### src/rtl/orbit_tx_scheduler.sv
// orbit_tx_scheduler: orbit tick counter with per-channel transmit windows.
// Ports:
//   clk, reset         system clock, synchronous active-high reset
//   cntr_enable        run request (level): IDLE->RUN, RUN<->HOLD
//   cfg_wr/cfg_ch      one-cycle window write strobe and channel index
//   cfg_start/cfg_len  window start tick and length in ticks
//   tx_enable          registered per-channel transmit enable
//   orbit_count        current tick within the orbit
//   orbit_num          completed-orbit count (wraps 255->0)
//   orbit_wrap         one-cycle pulse when the count wraps to 0
//   running            registered, high while in RUN
// Build option: define ORBIT_TX_EXCLUSIVE_EN to let only the lowest-index
// active channel transmit in any cycle.
module orbit_tx_scheduler #(
    parameter int NUM_CH       = 4,
    parameter int CNT_WIDTH    = 16,
    parameter int ORBIT_PERIOD = 54000,
    parameter int HOLD_TIMEOUT = 600
) (
    input  logic                       clk,
    input  logic                       reset,
    input  logic                       cntr_enable,
    input  logic                       cfg_wr,
    input  logic [$clog2(NUM_CH)-1:0]  cfg_ch,
    input  logic [CNT_WIDTH-1:0]       cfg_start,
    input  logic [CNT_WIDTH-1:0]       cfg_len,
    output logic [NUM_CH-1:0]          tx_enable,
    output logic [CNT_WIDTH-1:0]       orbit_count,
    output logic [7:0]                 orbit_num,
    output logic                       orbit_wrap,
    output logic                       running
);
    localparam logic [CNT_WIDTH:0] PERIOD = (CNT_WIDTH+1)'(ORBIT_PERIOD);
    localparam int TW = $clog2(HOLD_TIMEOUT + 1);

    typedef enum logic [1:0] {IDLE, RUN, HOLD} state_t;

    state_t                 state;
    logic [TW-1:0]          hold_t;
    logic [CNT_WIDTH-1:0]   start_r [NUM_CH];
    logic [CNT_WIDTH-1:0]   len_r   [NUM_CH];
    logic [NUM_CH-1:0]      act;
    logic [NUM_CH-1:0]      sel;
    logic                   cfg_ok;

    // One extra bit keeps start+len from overflowing; a window whose end
    // passes the period wraps into the start of the next orbit.
    function automatic logic hit(input logic [CNT_WIDTH-1:0] s, input logic [CNT_WIDTH-1:0] l,
                                 input logic [CNT_WIDTH-1:0] c);
        logic [CNT_WIDTH:0] e;
        e = {1'b0, s} + {1'b0, l};
        if (l == '0)
            return 1'b0;
        if ({1'b0, l} >= PERIOD)
            return 1'b1;
        return (e <= PERIOD) ? (c >= s && {1'b0, c} < e)
                             : (c >= s || {1'b0, c} < e - PERIOD);
    endfunction

    always_comb begin
        act = '0;
        for (int i = 0; i < NUM_CH; i++)
            act[i] = hit(start_r[i], len_r[i], orbit_count);
`ifdef ORBIT_TX_EXCLUSIVE_EN
        // Isolate the lowest set bit.
        sel = act & (~act + NUM_CH'(1));
`else
        sel = act;
`endif
        cfg_ok = cfg_wr && int'(cfg_ch) < NUM_CH && {1'b0, cfg_start} < PERIOD;
    end

    always_ff @(posedge clk) begin
        if (reset) begin
            state       <= IDLE;
            hold_t      <= '0;
            orbit_count <= '0;
            orbit_num   <= '0;
            orbit_wrap  <= 1'b0;
            tx_enable   <= '0;
            running     <= 1'b0;
            for (int i = 0; i < NUM_CH; i++) begin
                start_r[i] <= '0;
                len_r[i]   <= '0;
            end
        end else begin
            orbit_wrap <= 1'b0;
            tx_enable  <= (state == RUN) ? sel : '0;
            if (cfg_ok) begin
                start_r[cfg_ch] <= cfg_start;
                len_r[cfg_ch]   <= cfg_len;
            end
            case (state)
                IDLE: begin
                    orbit_count <= '0;
                    hold_t      <= '0;
                    if (cntr_enable) begin
                        state   <= RUN;
                        running <= 1'b1;
                    end
                end
                RUN: begin
                    if (!cntr_enable) begin
                        state   <= HOLD;
                        running <= 1'b0;
                        hold_t  <= '0;
                    end else if ({1'b0, orbit_count} == PERIOD - (CNT_WIDTH+1)'(1)) begin
                        orbit_count <= '0;
                        orbit_wrap  <= 1'b1;
                        orbit_num   <= orbit_num + 8'd1;
                    end else begin
                        orbit_count <= orbit_count + CNT_WIDTH'(1);
                    end
                end
                HOLD: begin
                    if (cntr_enable) begin
                        state   <= RUN;
                        running <= 1'b1;
                        hold_t  <= '0;
                    end else if (hold_t == TW'(HOLD_TIMEOUT - 1)) begin
                        state       <= IDLE;
                        hold_t      <= '0;
                        orbit_count <= '0;
                        orbit_num   <= '0;
                    end else begin
                        hold_t <= hold_t + TW'(1);
                    end
                end
                default: begin
                    state   <= IDLE;
                    running <= 1'b0;
                end
            endcase
        end
    end
endmodule

### config.mk
export PLATFORM = ihp-sg13g2
export DESIGN_NAME = orbit_tx_scheduler
export DESIGN_NICKNAME = d
export VERILOG_FILES = /design/src/rtl/orbit_tx_scheduler.sv
export SDC_FILE = /design/constraint.sdc
export NUM_CORES = 1
export LEC_CHECK = 0
export BUFFER_PORTS_ARGS = -buffer_cell sg13g2_buf_2
export CAP_MARGIN = 10
export CELL_PAD_IN_SITES_DETAIL_PLACEMENT = 1
export CELL_PAD_IN_SITES_GLOBAL_PLACEMENT = 1
export CORE_AREA = 24 24 274 277
export DETAILED_ROUTE_END_ITERATION = 16
export DIE_AREA = 0 0 298 301
export MAX_ROUTING_LAYER = Metal4
export PLACE_DENSITY = 0.88
export SYNTH_ARGS = -nofsm -noshare
export SYNTH_HDL_FRONTEND = slang
export SYNTH_SLANG_ARGS = --single-unit
### constraint.sdc
create_clock -name clk -period 3 [get_ports clk]
set_clock_uncertainty 0.05 [all_clocks]
set_input_delay 0.6 -clock clk [delete_from_list [all_inputs] [get_ports clk]]
set_output_delay 0.6 -clock clk [all_outputs]
set_load 0.01 [all_outputs]
* After elaboration in Yosys (flattened, before gate mapping)
Memories as Yosys holds them, arrays and structs flattened. Cells that the tools add are included.
Word-level totals: flip-flop bits (word level) 42, latch bits 0, RAM bits 128, memory bits (read-only) 0, bits of input ports 38, output and inout bits 30, word-level logic and storage cells 147, memories 2
Memory list:
- len_r | depth 4, width 16, read ports 4, clocked after Yosys merged registers in 0, wr ports 4, RTL line 41 | logic [CNT_WIDTH-1:0] len_r [NUM_CH];
- start_r | depth 4, width 16, read ports 4, clocked after Yosys merged registers in 0, wr ports 4, RTL line 40 | logic [CNT_WIDTH-1:0] start_r [NUM_CH];
Operators by class: add/sub/neg operators 11, multiply operators 0, divide/modulo/power cells 0, order comparisons 21, equal/unequal tests 12, shift operators 0, multiplexer cells 66, bitwise operators 2, reduce and logical (&&, ||, !) cells 26
Operators with widths (count):
- $lt A16 B17 Y1 | 8
- $mux W16 | 6
- $add A16 B16 Y17 | 4
- $le A17 B16 Y1 const B | 4
- $sub A17 B16 Y17 const B | 4
- $ge A16 B16 Y1 | 4
- $ge A16 B16 Y1 const B | 4
- $logic_not A16 Y1 | 4
- $pmux W16 S3 | 1
- $mux W1 | 42
- $mux W8 | 4
- $reduce_or A16 Y1 | 2
- $mux W10 | 3
- $pmux W10 S3 | 1
- $add A16 B1 Y16 const B | 1
- $eq A16 B16 Y1 const B | 1
- $lt A16 B16 Y1 const B | 1
- $pmux W8 S2 | 1
- $mux W2 | 6
- $add A10 B1 Y10 const B | 1
- $eq A10 B10 Y1 const B | 1
- $ne A2 B2 Y1 const B | 5
- $add A8 B1 Y8 const B | 1
- $pmux W2 S3 | 1
- other kinds (17) | 28

* Logic depth before layout (Yosys ltp)
Gate-level depths: netlist of run 1.
depth in word-level cells 7, gate-level depth with buffers 25, gate-level depth less buffers 17

* Worst setup path before layout of run 1
No wires, ideal clock.
path type reg-to-reg, from mem start_r[0][0], to reg tx_enable[0], library setup time 0.127 ns, arrival 2.592 ns, data required time 2.823 ns, slack 0.231 ns, cell stages (with the launch flop) 25, buffers on the path 8, clock period less this slack 2.769 ns, cells stage by stage dfrbpq_1 > buf_8 > a21o_1 > a21o_1 > buf_4 > a21o_1 > buf_8 > and2_1 > buf_4 > a221oi_1 > buf_4 > or3_1 > buf_2 > a21o_1 > buf_1 > and2_1 > buf_2 > a21oi_1 > a221oi_1 > or4_1 > nand4_1 > a21o_1 > a221oi_1 > nor4_2 > o21ai_1
RTL lines:
- from (decl) | RTL line 40
- to (signal assigned) | RTL line 88 | tx_enable <= (state == RUN) ? sel : '0;
- to (decl) | RTL line 27 | output logic [NUM_CH-1:0] tx_enable,

==> metrics.txt, run 1 <==
status=finished, violations left; failing checks=fanout limit, setup timing; Starting Density=0.4844; Metal3 wire len=35820 um; I/O pins=68; Netlist cell types=36; Power Density=199.3 mW/mm2; P&R area growth vs syn=10.24%; Final Hold Fails=0; clock tree sinks=170; initial antenna violation count=0; # diodes=0; Cell Area, Synth=0.03016 mm2; Syn Area/Cell=12.18 um2; total CTS buffers=49; # setup viols final=2; DR WL Metal4=6821 um; Die ar.=0.08970 mm2; Post-Layout Cell Count=2745; CP endpoint kind=flip-flop; largest net degree at the start of global routing=17; RSZ-0062 raised after global routing=yes; WP data required=3.21 ns; Detail Route Antenna Nets=0; Hold WC Path Type=reg -> reg; Register-to-Register Setup Slack=-0.13 ns; drt initial violations=1582; CTS tree=done; Final Hold Slack=0.2636 ns; pins over their fanout limit=1; via count=18880; Worst VDD drop=4.671 mV; dpl hpwl=65920 um; Max Cap Viol=0; RePlAce Congestion=0.6395; CP arrival=3.34 ns; Avg WL per Cell=31.80 um; clk slew on worst S/H paths=0.03 ns; Achievable Freq=319.7 MHz; routed wire length=87290 um; warnings from Yosys=1; share of layout cells above drive strength 1=0.08087; Slew @ Worst Pin=0.5025 ns; Pre-Repair DR Iteration Count=5; Rows=66; Final WS setup=-0.1280 ns; dpl cells=2578; FF-to-FF path depth=23; CTS Root Cell=buf_8; vias in the first global route=17770; H-tree depth=5; min Tclk post-route=3.128 ns; hold-fix buffers at CTS=0; Syn Inst Count=2477; # port buffers=67; # DRC=0; Vias/cell=6.877; CP Launch Type=flip-flop; RR Endpoint=tx_enable[0]; hold endpoint=start_r[3][15]; core box area=0.06227 mm2; tap cells=0; Critical Path Fanout Max=6; leakage=1635 nW; sequential cell area fraction in the yosys report=0.2761; later-pin clock latency in the skew report=0.39 ns; first-pass GRT wire length=126200 um; DIE HEIGHT=301 um; Net count, final=2775; Die X=298 um; Fillers=4726; Yosys reg bits=170; CTS max path bufs=3; Tcrit/Tclk final=1.043; critical setup path kind=reg -> reg; hold path startpoint=start_r[3][15]; Overflow after GRT=0; Max-slew headroom=0.7996; gr usage total=0.1647; Final Max Tran Viols=0; reg2reg start=start_r[0][0]; wl on Metal2=44650 um; hold depth=2
==> critical path, stage by stage, from the launching register on <==
cell,delay [ns]
dfrbpq_1,0.19
a21o_1,0.14
a221oi_1,0.20
o21ai_1,0.13
buf_2,0.14
and2_2,0.11
a221oi_1,0.17
buf_2,0.14
or3_1,0.13
nand3_1,0.24
buf_1,0.14
a22oi_1,0.11
nor3_1,0.06
o21ai_1,0.06
a221oi_1,0.09
buf_2,0.11
buf_1,0.08
buf_1,0.06
nor4_1,0.15
nand2b_1,0.11
a21o_1,0.08
a221oi_1,0.08
nor4_2,0.17
o21ai_1,0.07
==> layout by cell type (no fill, tap or decap), types with 15 or more instances in the layout <==
cell type  netlist  routed
nor2_1         187     184
a21oi_1        120     115
nor4_1          37      35
tiehi            1     170
and2_1          70      67
a21o_1          95      93
or2_1           50      50
o21ai_1        277     277
buf_1          262     283
dfrbpq_2         0      19
and3_1          26      25
nand4_1         46      46
nand3_1         86      86
nand2_1        290     288
buf_16           2      16
nand2b_1       100      99
inv_1           90      99
or3_1           16      15
buf_2           61      97
dfrbpq_1       170     151
buf_8            9      37
nor3_1         103      96
a22oi_1         57      57
nor2b_1         20      18
xnor2_1        110     110
a221oi_1        73      73
xor2_1          55      55
==> worst max-delay path by stage <==
stage                             start  slack [ns]           end
final                     start_r[0][0]       -0.13  tx_enable[0]
after global routing        len_r[0][0]       -0.31  tx_enable[0]
after CTS                 start_r[1][7]       0.004  tx_enable[1]
after detailed placement    len_r[0][0]       -0.12  tx_enable[0]
after global placement      len_r[2][1]        0.02  tx_enable[2]
after floorplan           start_r[0][0]        0.23  tx_enable[0]
==> cells in the mapped netlist, drive strengths merged <==
cell,number,area [um2]
and2,70,635.0
or3,16,203.2
nand3,86,780.2
tiehi,1,7.258
a22oi,57,618.4
dfrbpq,170,8328
or2,50,453.6
and4,11,159.7
nor3,104,950.7
mux2,4,72.58
o21ai,277,2513
nor2b,20,181.4
nand3b,10,127.0
nand4,46,500.8
and3,26,330.2
nor2,192,1412
nand2b,100,907.2
or4,7,101.6
a21o,95,1207
inv,90,489.9
a221oi,73,1060
nand2,295,2159
buf,346,2932
xor2,55,798.3
a21oi,127,1190
nor4,39,446.3
xnor2,110,1597
==> where the power goes <==
| group | internal [mW] | total [mW] | switching [mW] |
|---|---|---|---|
| clock | 1.60 | 2.44 | 0.848 |
| combinational | 0.356 | 0.938 | 0.582 |
| sequential | 3.16 | 3.25 | 0.0802 |
==> layout make-up <==
class / instances / area (um2) / area share
clock buffer: 49 / 1504 / 0.04523
clock inverter: 10 / 54.43 / 0.001637
timing repair buffer: 386 / 3057 / 0.09194
sequential: 170 / 8363 / 0.2515
multi-input combinational: 1870 / 18550 / 0.5578
inverter: 90 / 491.7 / 0.01479
tie: 170 / 1234 / 0.03710
==> layer usage <==
| layer | up-vias | part of all wire | GRT usage |
|---|---|---|---|
| Metal3 | 935 | 0.41 | 0.1767 |
| Metal5 | - | 0 | - |
| Metal4 | 0 | 0.078 | 0.008184 |
| Metal2 | 9056 | 0.51 | 0.3059 |
| Metal1 | 8887 | - | - |
==> through the flow <==
step / setup TNS, ns / utilization / power (mW) / instance area, um2 / worst slack, ns
floorplan: 0 / - / 3.914 / 31390 / 0.2311
global placement: 0 / 0.4922 / 4.065 / 30650 / 0.01536
detailed placement: -0.2795 / 0.4922 / 4.114 / 30650 / -0.1157
CTS: 0 / 0.5200 / 6.523 / 32380 / 0.003725
global route: -0.9361 / 0.5340 / 6.848 / 33250 / -0.3145
finish: -0.1672 / 0.5340 / 6.628 / 33250 / -0.1280
==> cell families (layout without fill, tap and decap cells) <==
logic type | after synthesis | in the layout | share of synthesized area
flip-flops | 170 | 170 | 0.2761
buffers and inverters | 436 | 535 | 0.1135
XOR/XNOR | 165 | 165 | 0.07941
AO/OA/AOI/OAI | 629 | 629 | 0.2184
other | 1 | 170 | 0.0002406
multiplexers | 4 | 4 | 0.002406
AND/OR/NAND/NOR | 1072 | 1072 | 0.3099
==> registers in the layout, indices dropped and copies added, names as in the netlist <==
| signal | cells |
|---|---|
| state | 2 |
| tx_enable | 4 |
| orbit_num | 8 |
| orbit_wrap | 1 |
| orbit_count | 16 |
| start_r | 64 |
| running | 1 |
| hold_t | 10 |
| len_r | 64 |
==> repair_timing <==
action | 4_1_cts | 5_1_grt
endpoints found under the setup margin | 4 | 4
gates resized for setup | 4 | 61
setup buffers | 22 | 87
pin swaps | 25 | 89
(Power assumes the default switching activity.)
==> run 2, diff against run 1 <==
- RECOVER_POWER: default -> 50
==> run 2 against run 1 <==
Compared with the run above:
- the run still ends with fanout limit, setup timing unresolved
- utilization decreased by 0.058 points
- critical path type unchanged
- hold slack about the same
- first-iteration DRC count increased by 2.8%
- cell area decreased by 0.11%
- clock power about the same
- routed wire length decreased by 0.16%
- sequential power about the same
- combinational power about the same
==> metrics.txt, run 2 (synthesis results as in run 1) <==
Core Util, Final=0.5334 (-0.0005820); Rows=66 (unchanged); clock tree sinks=170 (unchanged); CTS max path bufs=3 (unchanged); Pre-Repair DR Iteration Count=5 (unchanged); Post-Layout Cell Count=2745 (unchanged); CP startpoint=len_r[0][0]; total CTS buffers=49 (unchanged); first-pass GRT wire length=126200 um (unchanged); CP arrival=3.36 ns (+0.02 ns); top flop regs=len_r: 64 flops, start_r: 64 flops, orbit_count: 16 flops; CP peak stage delay=0.24 ns (about the same); Vias/cell=6.872 (about the same); RePlAce Congestion=0.6395 (unchanged); register area=0.008363 mm2 (unchanged); CP endpoint=tx_enable[0]; FF-to-FF path depth=20 (-13%); H-tree depth=5 (unchanged); Avg WL per Cell=31.75 um (-0.16%); # port buffers=67 (unchanged); # setup viols final=2 (unchanged); via count=18870 (-0.069%); multi-input logic area=0.01855 mm2 (unchanged); status=finished, violations left; RR Endpoint=tx_enable[0]; CTS Root Cell=buf_8; CTS tree=done; Overflow after GRT=0 (unchanged); Final WS setup=-0.1521 ns (-0.02413 ns); Net count, final=2775 (unchanged); commonest non-fill, non-tap cells in the layout=buf_1 (303), nand2_1 (288), o21ai_1 (277), nor2_1 (184), tiehi (170); dpl cells=2578 (unchanged); Slowest-stage cell, CP=nand3_1; pins over their fanout limit=1 (unchanged); share of layout cells above drive strength 1=0.07359 (-0.007286); Final Max Tran Viols=0 (unchanged); Tcrit/Tclk final=1.051 (+0.008043); buffers and inverters on the worst path=3 (-3); Achievable Freq=317.3 MHz (-0.77%); Register-to-Register Setup Slack=-0.15 ns (-0.02 ns); Critical Path Fanout Max=6 (unchanged); initial antenna violation count=0 (unchanged); Detail Route Antenna Nets=0 (unchanged); Final Hold Fails=0 (unchanged); routed wire length=87150 um (-0.16%); Final Hold Slack=0.2637 ns (+0.0001950 ns); I/O pins=68 (unchanged); dpl hpwl=65920 um (unchanged); worst path cell trace=a21o_1, a221oi_1, o21ai_1, buf_2, and2_2, a221oi_1, buf_2, or3_1, nand3_1, a22oi_1, buf_1, and2_1, o21ai_1, nand3_1, or4_1, nand4_1, a21o_1, a221oi_1, nor4_2, o21ai_1; min Tclk post-route=3.152 ns (+0.02413 ns); CP Launch Type=flip-flop; leakage=1635 nW (about the same); core box area=0.06227 mm2 (unchanged); most common cell after layout, fill and taps aside=buf_1; reg2reg start=len_r[0][0]; Power Density=199.5 mW/mm2 (about the same); instance count on the critical path=20 (-13%); later-pin clock latency in the skew report=0.40 ns (about the same); # DRC=0 (unchanged); failing checks=fanout limit, setup timing; WP data required=3.20 ns (about the same); Hold WC Path Type=reg -> reg; Die ar.=0.08970 mm2 (unchanged); DIE HEIGHT=301 um (unchanged); Worst VDD drop=4.650 mV (-0.46%); clk slew on worst S/H paths=0.03 ns (about the same); # diodes=0 (unchanged); Slew @ Worst Pin=0.4948 ns (-0.007727 ns); Fillers=4733 (+0.15%); largest net degree at the start of global routing=17 (unchanged); Setup TNS=-0.1963 ns (-0.02911 ns); Max-slew headroom=0.8027 (+0.003082); Die X=298 um (unchanged); drt initial violations=1627 (+2.8%); Worst path top cell family by delay=compound AO/OA/AOI/OAI gates; Max Cap Viol=0 (unchanged); CP endpoint kind=flip-flop; tap cells=0 (unchanged); RSZ-0062 raised after global routing=yes; P&R area growth vs syn=10.12%; dpl ws=-0.1157 ns (unchanged); critical setup path kind=reg -> reg; Starting Density=0.4844 (unchanged); gr usage total=0.1647 (unchanged); vias in the first global route=17770 (unchanged)
-- run 2: cell type report --
cell class / count / share of cell area
clock buffers: 49 / 0.04528
clock inverters: 10 / 0.001639
inverters: 90 / 0.01480
multi-input cells: 1870 / 0.5584
flip-flops and latches: 170 / 0.2518
tie cells: 170 / 0.03714
repair buffers: 386 / 0.09095
-- run 2: worst min-delay path by stage --
stage	from	endpoint	cells past startpoint
finish	start_r[3][15]	start_r[3][15]	2
floorplan	hold_t[8]	hold_t[8]	2
global route	start_r[3][15]	start_r[3][15]	2
CTS	start_r[3][15]	start_r[3][15]	2
global placement	start_r[3][15]	start_r[3][15]	2
detailed placement	start_r[3][15]	start_r[3][15]	2
-- run 2: where the power goes --
group | switching (mW) | internal, mW | total (mW)
logic | 0.581 | 0.355 | 0.937
clock network | 0.848 | 1.60 | 2.45
registers | 0.0794 | 3.16 | 3.24
total | 1.51 | 5.12 | 6.63
-- run 2: metal layers --
| metal | vias up | global-route usage | share of wire | routed length (um) |
|---|---|---|---|---|
| Metal5 | - | - | 0 | 0 |
| Metal4 | 0 | 0.008184 | 0.080 | 6933 |
| Metal3 | 961 | 0.1767 | 0.41 | 35790 |
| Metal2 | 9017 | 0.3059 | 0.51 | 44430 |
| Metal1 | 8887 | - | - | - |
-- run 2: repair_timing --
item,CTS,global route
pin swaps,25,89
setup buffers,22,87
hold buffers,0,0
setup endpoints to repair,4,4
resized for setup,4,61
-- run 2: per-stage QoR --
stage,cell area [um2],total power [mW]
after floorplan,31390,3.914
after CTS,32380,6.523
after global routing,33220,6.847
after detailed placement,30650,4.114
after global placement,30650,4.065
final,33220,6.626
-- run 2: tightest hold or removal path: stages (launching register included) --
cell and delay (ns):
dfrbpq_1 0.19, nand2_1 0.04, o21ai_1 0.04
==> run 3, diff against run 2 <==
- ABC_AREA: default -> 1
- CORE_AREA: 24 24 274 277 -> 24 24 254 257
- DIE_AREA: 0 0 298 301 -> 0 0 278 281
- GPL_TIMING_DRIVEN: default -> 0
==> run 3 against run 2 <==
Compared with the run above:
- the flow finishes with violations (fanout limit)
- global-route usage fell by 0.51 points
- setup slack gained 0.39 ns
- utilization grew 1.7 points
- hold slack worse by 0.027 ns
- synthesized area decreased by 17%
- non-clock buffer count decreased by 142
- power fell by 3.5%
- clock-buffer cell count did not move
- clock power about the same
- sequential power shrank 1%
- critical endpoint is now start_r[3][12]
- largest power group unchanged
==> metrics.txt, run 3 <==
min Tclk post-route=2.766 ns (-0.3856 ns); worst path cell trace=buf_1, inv_1, nor4_1, o21ai_1, nand3_1, a21oi_1, nand3b_1, nand2_1, inv_1, a22oi_1, buf_1, buf_1, buf_1, buf_1, nand3_1, o21ai_1; # DRC=0 (unchanged); routed wire length=69610 um (-20%); Yosys reg bits=170 (unchanged); # diodes=0 (unchanged); wl on Metal2=36720 um (-17%); CP peak stage delay=0.29 ns (+0.05 ns); CP endpoint kind=flip-flop; clk slew on worst S/H paths=0.03 ns (about the same); Setup TNS=0 ns (+0.1963 ns); Metal3 wire len=28610 um (-20%); post-synth top area share=0.3333 (+0.05716); Net count, final=2542 (-8.4%); CP arrival=2.95 ns (-0.41 ns); clock tree sinks=170 (unchanged); Pre-Repair DR Iteration Count=5 (unchanged); Overflow after GRT=0 (unchanged); Rows=60 (-9.1%); Worst VDD drop=5.614 mV (+21%); # port buffers=59 (-12%); largest net degree at the start of global routing=17 (unchanged); Die ar.=0.07812 mm2 (-13%); DR WL Metal4=4273 um (-38%); via count=14560 (-23%); status=finished, violations left; RSZ-0062 raised after global routing=no; commonest cells in the synthesized netlist=nand2_1 (572), inv_1 (294), o21ai_1 (201); most frequent cell after synthesis=nand2_1; most common cell after layout, fill and taps aside=nand2_1; H-tree depth=5 (unchanged); CTS tree=done; top flop regs=len_r: 64 flops, start_r: 64 flops, orbit_count: 16 flops; initial antenna violation count=0 (unchanged); Power Density=222.7 mW/mm2 (+12%); drt initial violations=988 (-39%); Syn Area/Cell=11.57 um2 (-5.0%); leakage=1298 nW (-21%); Slew @ Worst Pin=0.3533 ns (-0.1415 ns); commonest non-fill, non-tap cells in the layout=nand2_1 (573), inv_1 (304), o21ai_1 (201), nor2_1 (191), buf_1 (183); DIE HEIGHT=281 um (-6.6%); Starting Density=0.4792 (-0.005155); I/O pins=68 (unchanged); Critical Path Fanout Max=8 (+2); # setup viols final=0 (-2); top cells by area, synth=dfrbpq_1 (33%), nand2_1 (17%), o21ai_1 (7.3%); Max-slew headroom=0.8591 (+0.05643); hold-fix buffers at CTS=0 (unchanged); Avg WL per Cell=27.71 um (-13%); hold depth=2 (unchanged); gr usage total=0.1596 (-0.005128); Max Cap Viol=0 (unchanged); Vias/cell=5.795 (-16%); RePlAce Congestion=0.6035 (-5.6%); core box area=0.05215 mm2 (-16%); Hold WC Path Type=reg -> reg; Slowest-stage cell, CP=nor4_1; critical setup path kind=in -> reg; P&R area growth vs syn=14.93%; Die X=278 um (-6.7%); CTS Root Cell=buf_8; Fillers=4083 (-14%); later-pin clock latency in the skew report=0.38 ns (-0.02 ns); Syn Inst Count=2160 (-13%); Detail Route Antenna Nets=0 (unchanged); Tcrit/Tclk final=0.9221 (-0.1285); tap cells=0 (unchanged); share of layout cells above drive strength 1=0.08439 (+0.01081); FF-to-FF path depth=26 (+30%); first-pass GRT wire length=104800 um (-17%); Final Hold Fails=0 (unchanged); Final Hold Slack=0.2363 ns (-0.02747 ns); ys flop type=dfrbpq_1; CP Launch Type=input port; Netlist cell types=34 (-5.6%); CTS max path bufs=3 (unchanged); vias in the first global route=14430 (-19%); total CTS buffers=49 (unchanged); Cell Area, Synth=0.02499 mm2 (-17%); WP data required=3.18 ns (-0.02 ns); Final Max Tran Viols=0 (unchanged); pins over their fanout limit=1 (unchanged); post-synth top area cell=dfrbpq_1; warnings from Yosys=1 (unchanged); sequential cell area fraction in the yosys report=0.3333 (+0.05716); most used cell along the critical path=buf_1; dpl hpwl=57800 um (-12%); Achievable Freq=361.5 MHz (+14%); failing checks=fanout limit
-- run 3: per-layer routing --
layer   vias up  track usage  share of wire
Metal5        -            -              0
Metal4        0     0.006281          0.061
Metal3      527       0.1737           0.41
Metal2     6521       0.2954           0.53
Metal1     7508            -              -
-- run 3: worst max-delay path: cells and delay by family --
| family | cells | cell delay [ns] |
|---|---|---|
| buffers and inverters | 7 | 1.09 |
| and+or+nand+nor | 5 | 0.86 |
| AOI/OAI and AO/OA | 4 | 0.43 |
-- run 3: path summary, 6_finish.rpt --
kind | from | end | slack [ns]
worst max register to register | orbit_count[6] | orbit_num[7] | 0.34
worst min-delay path | running | running | 0.24
worst min register to register | running | running | 0.24
worst max-delay path | cfg_start[4] | start_r[3][12] | 0.23
-- run 3: timing repair --
action | 4_1_cts | 5_1_grt
pin swaps | 0 | 1
resized for setup | 1 | 1
setup endpoints to repair | 1 | 2
setup buffers | 0 | 1
-- run 3: stage by stage --
| stage | util | total power [mW] | setup slack, ns | instance area, um2 | cells |
|---|---|---|---|---|---|
| after detailed placement | 0.5219 | 3.976 | 0.006414 | 27220 | 2452 |
| after global placement | 0.5130 | 3.929 | 0.3043 | 26750 | 2388 |
| final | 0.5508 | 6.396 | 0.2336 | 28720 | 2512 |
| after global routing | 0.5508 | 6.611 | 0.04095 | 28720 | 2512 |
| after CTS | 0.5520 | 6.400 | 0.1615 | 28790 | 2511 |
| after floorplan | - | 3.744 | 0.8272 | 26220 | 2329 |
-- run 3: cell type report --
| cell class | count | area, um2 | share of cell area |
|---|---|---|---|
| plain buffers | 120 | 1192 | 0.04151 |
| repair buffers | 124 | 954.4 | 0.03323 |
| clock inverters | 10 | 54.43 | 0.001895 |
| multi-input cells | 1563 | 13760 | 0.4789 |
| inverters | 306 | 1698 | 0.05913 |
| flip-flops and latches | 170 | 8328 | 0.2900 |
| tie cells | 170 | 1234 | 0.04296 |
| clock buffers | 49 | 1504 | 0.05237 |
-- run 3: kinds of logic (layout without fill, tap and decap cells) --
family | after synthesis | in the layout | share of synthesized area
other cells | 1 | 170 | 0.0002904
buf+inv | 426 | 609 | 0.1163
compound gates | 341 | 341 | 0.1316
flops | 170 | 170 | 0.3333
simple gates | 1137 | 1137 | 0.3692
xor+xnor | 85 | 85 | 0.04938
-- run 3: where the power goes --
part | switching [mW] | total [mW] | internal [mW]
combinational | 0.512 | 0.766 | 0.254
sequential | 0.0385 | 3.20 | 3.16
clock | 0.833 | 2.43 | 1.59
total | 1.38 | 6.40 | 5.01
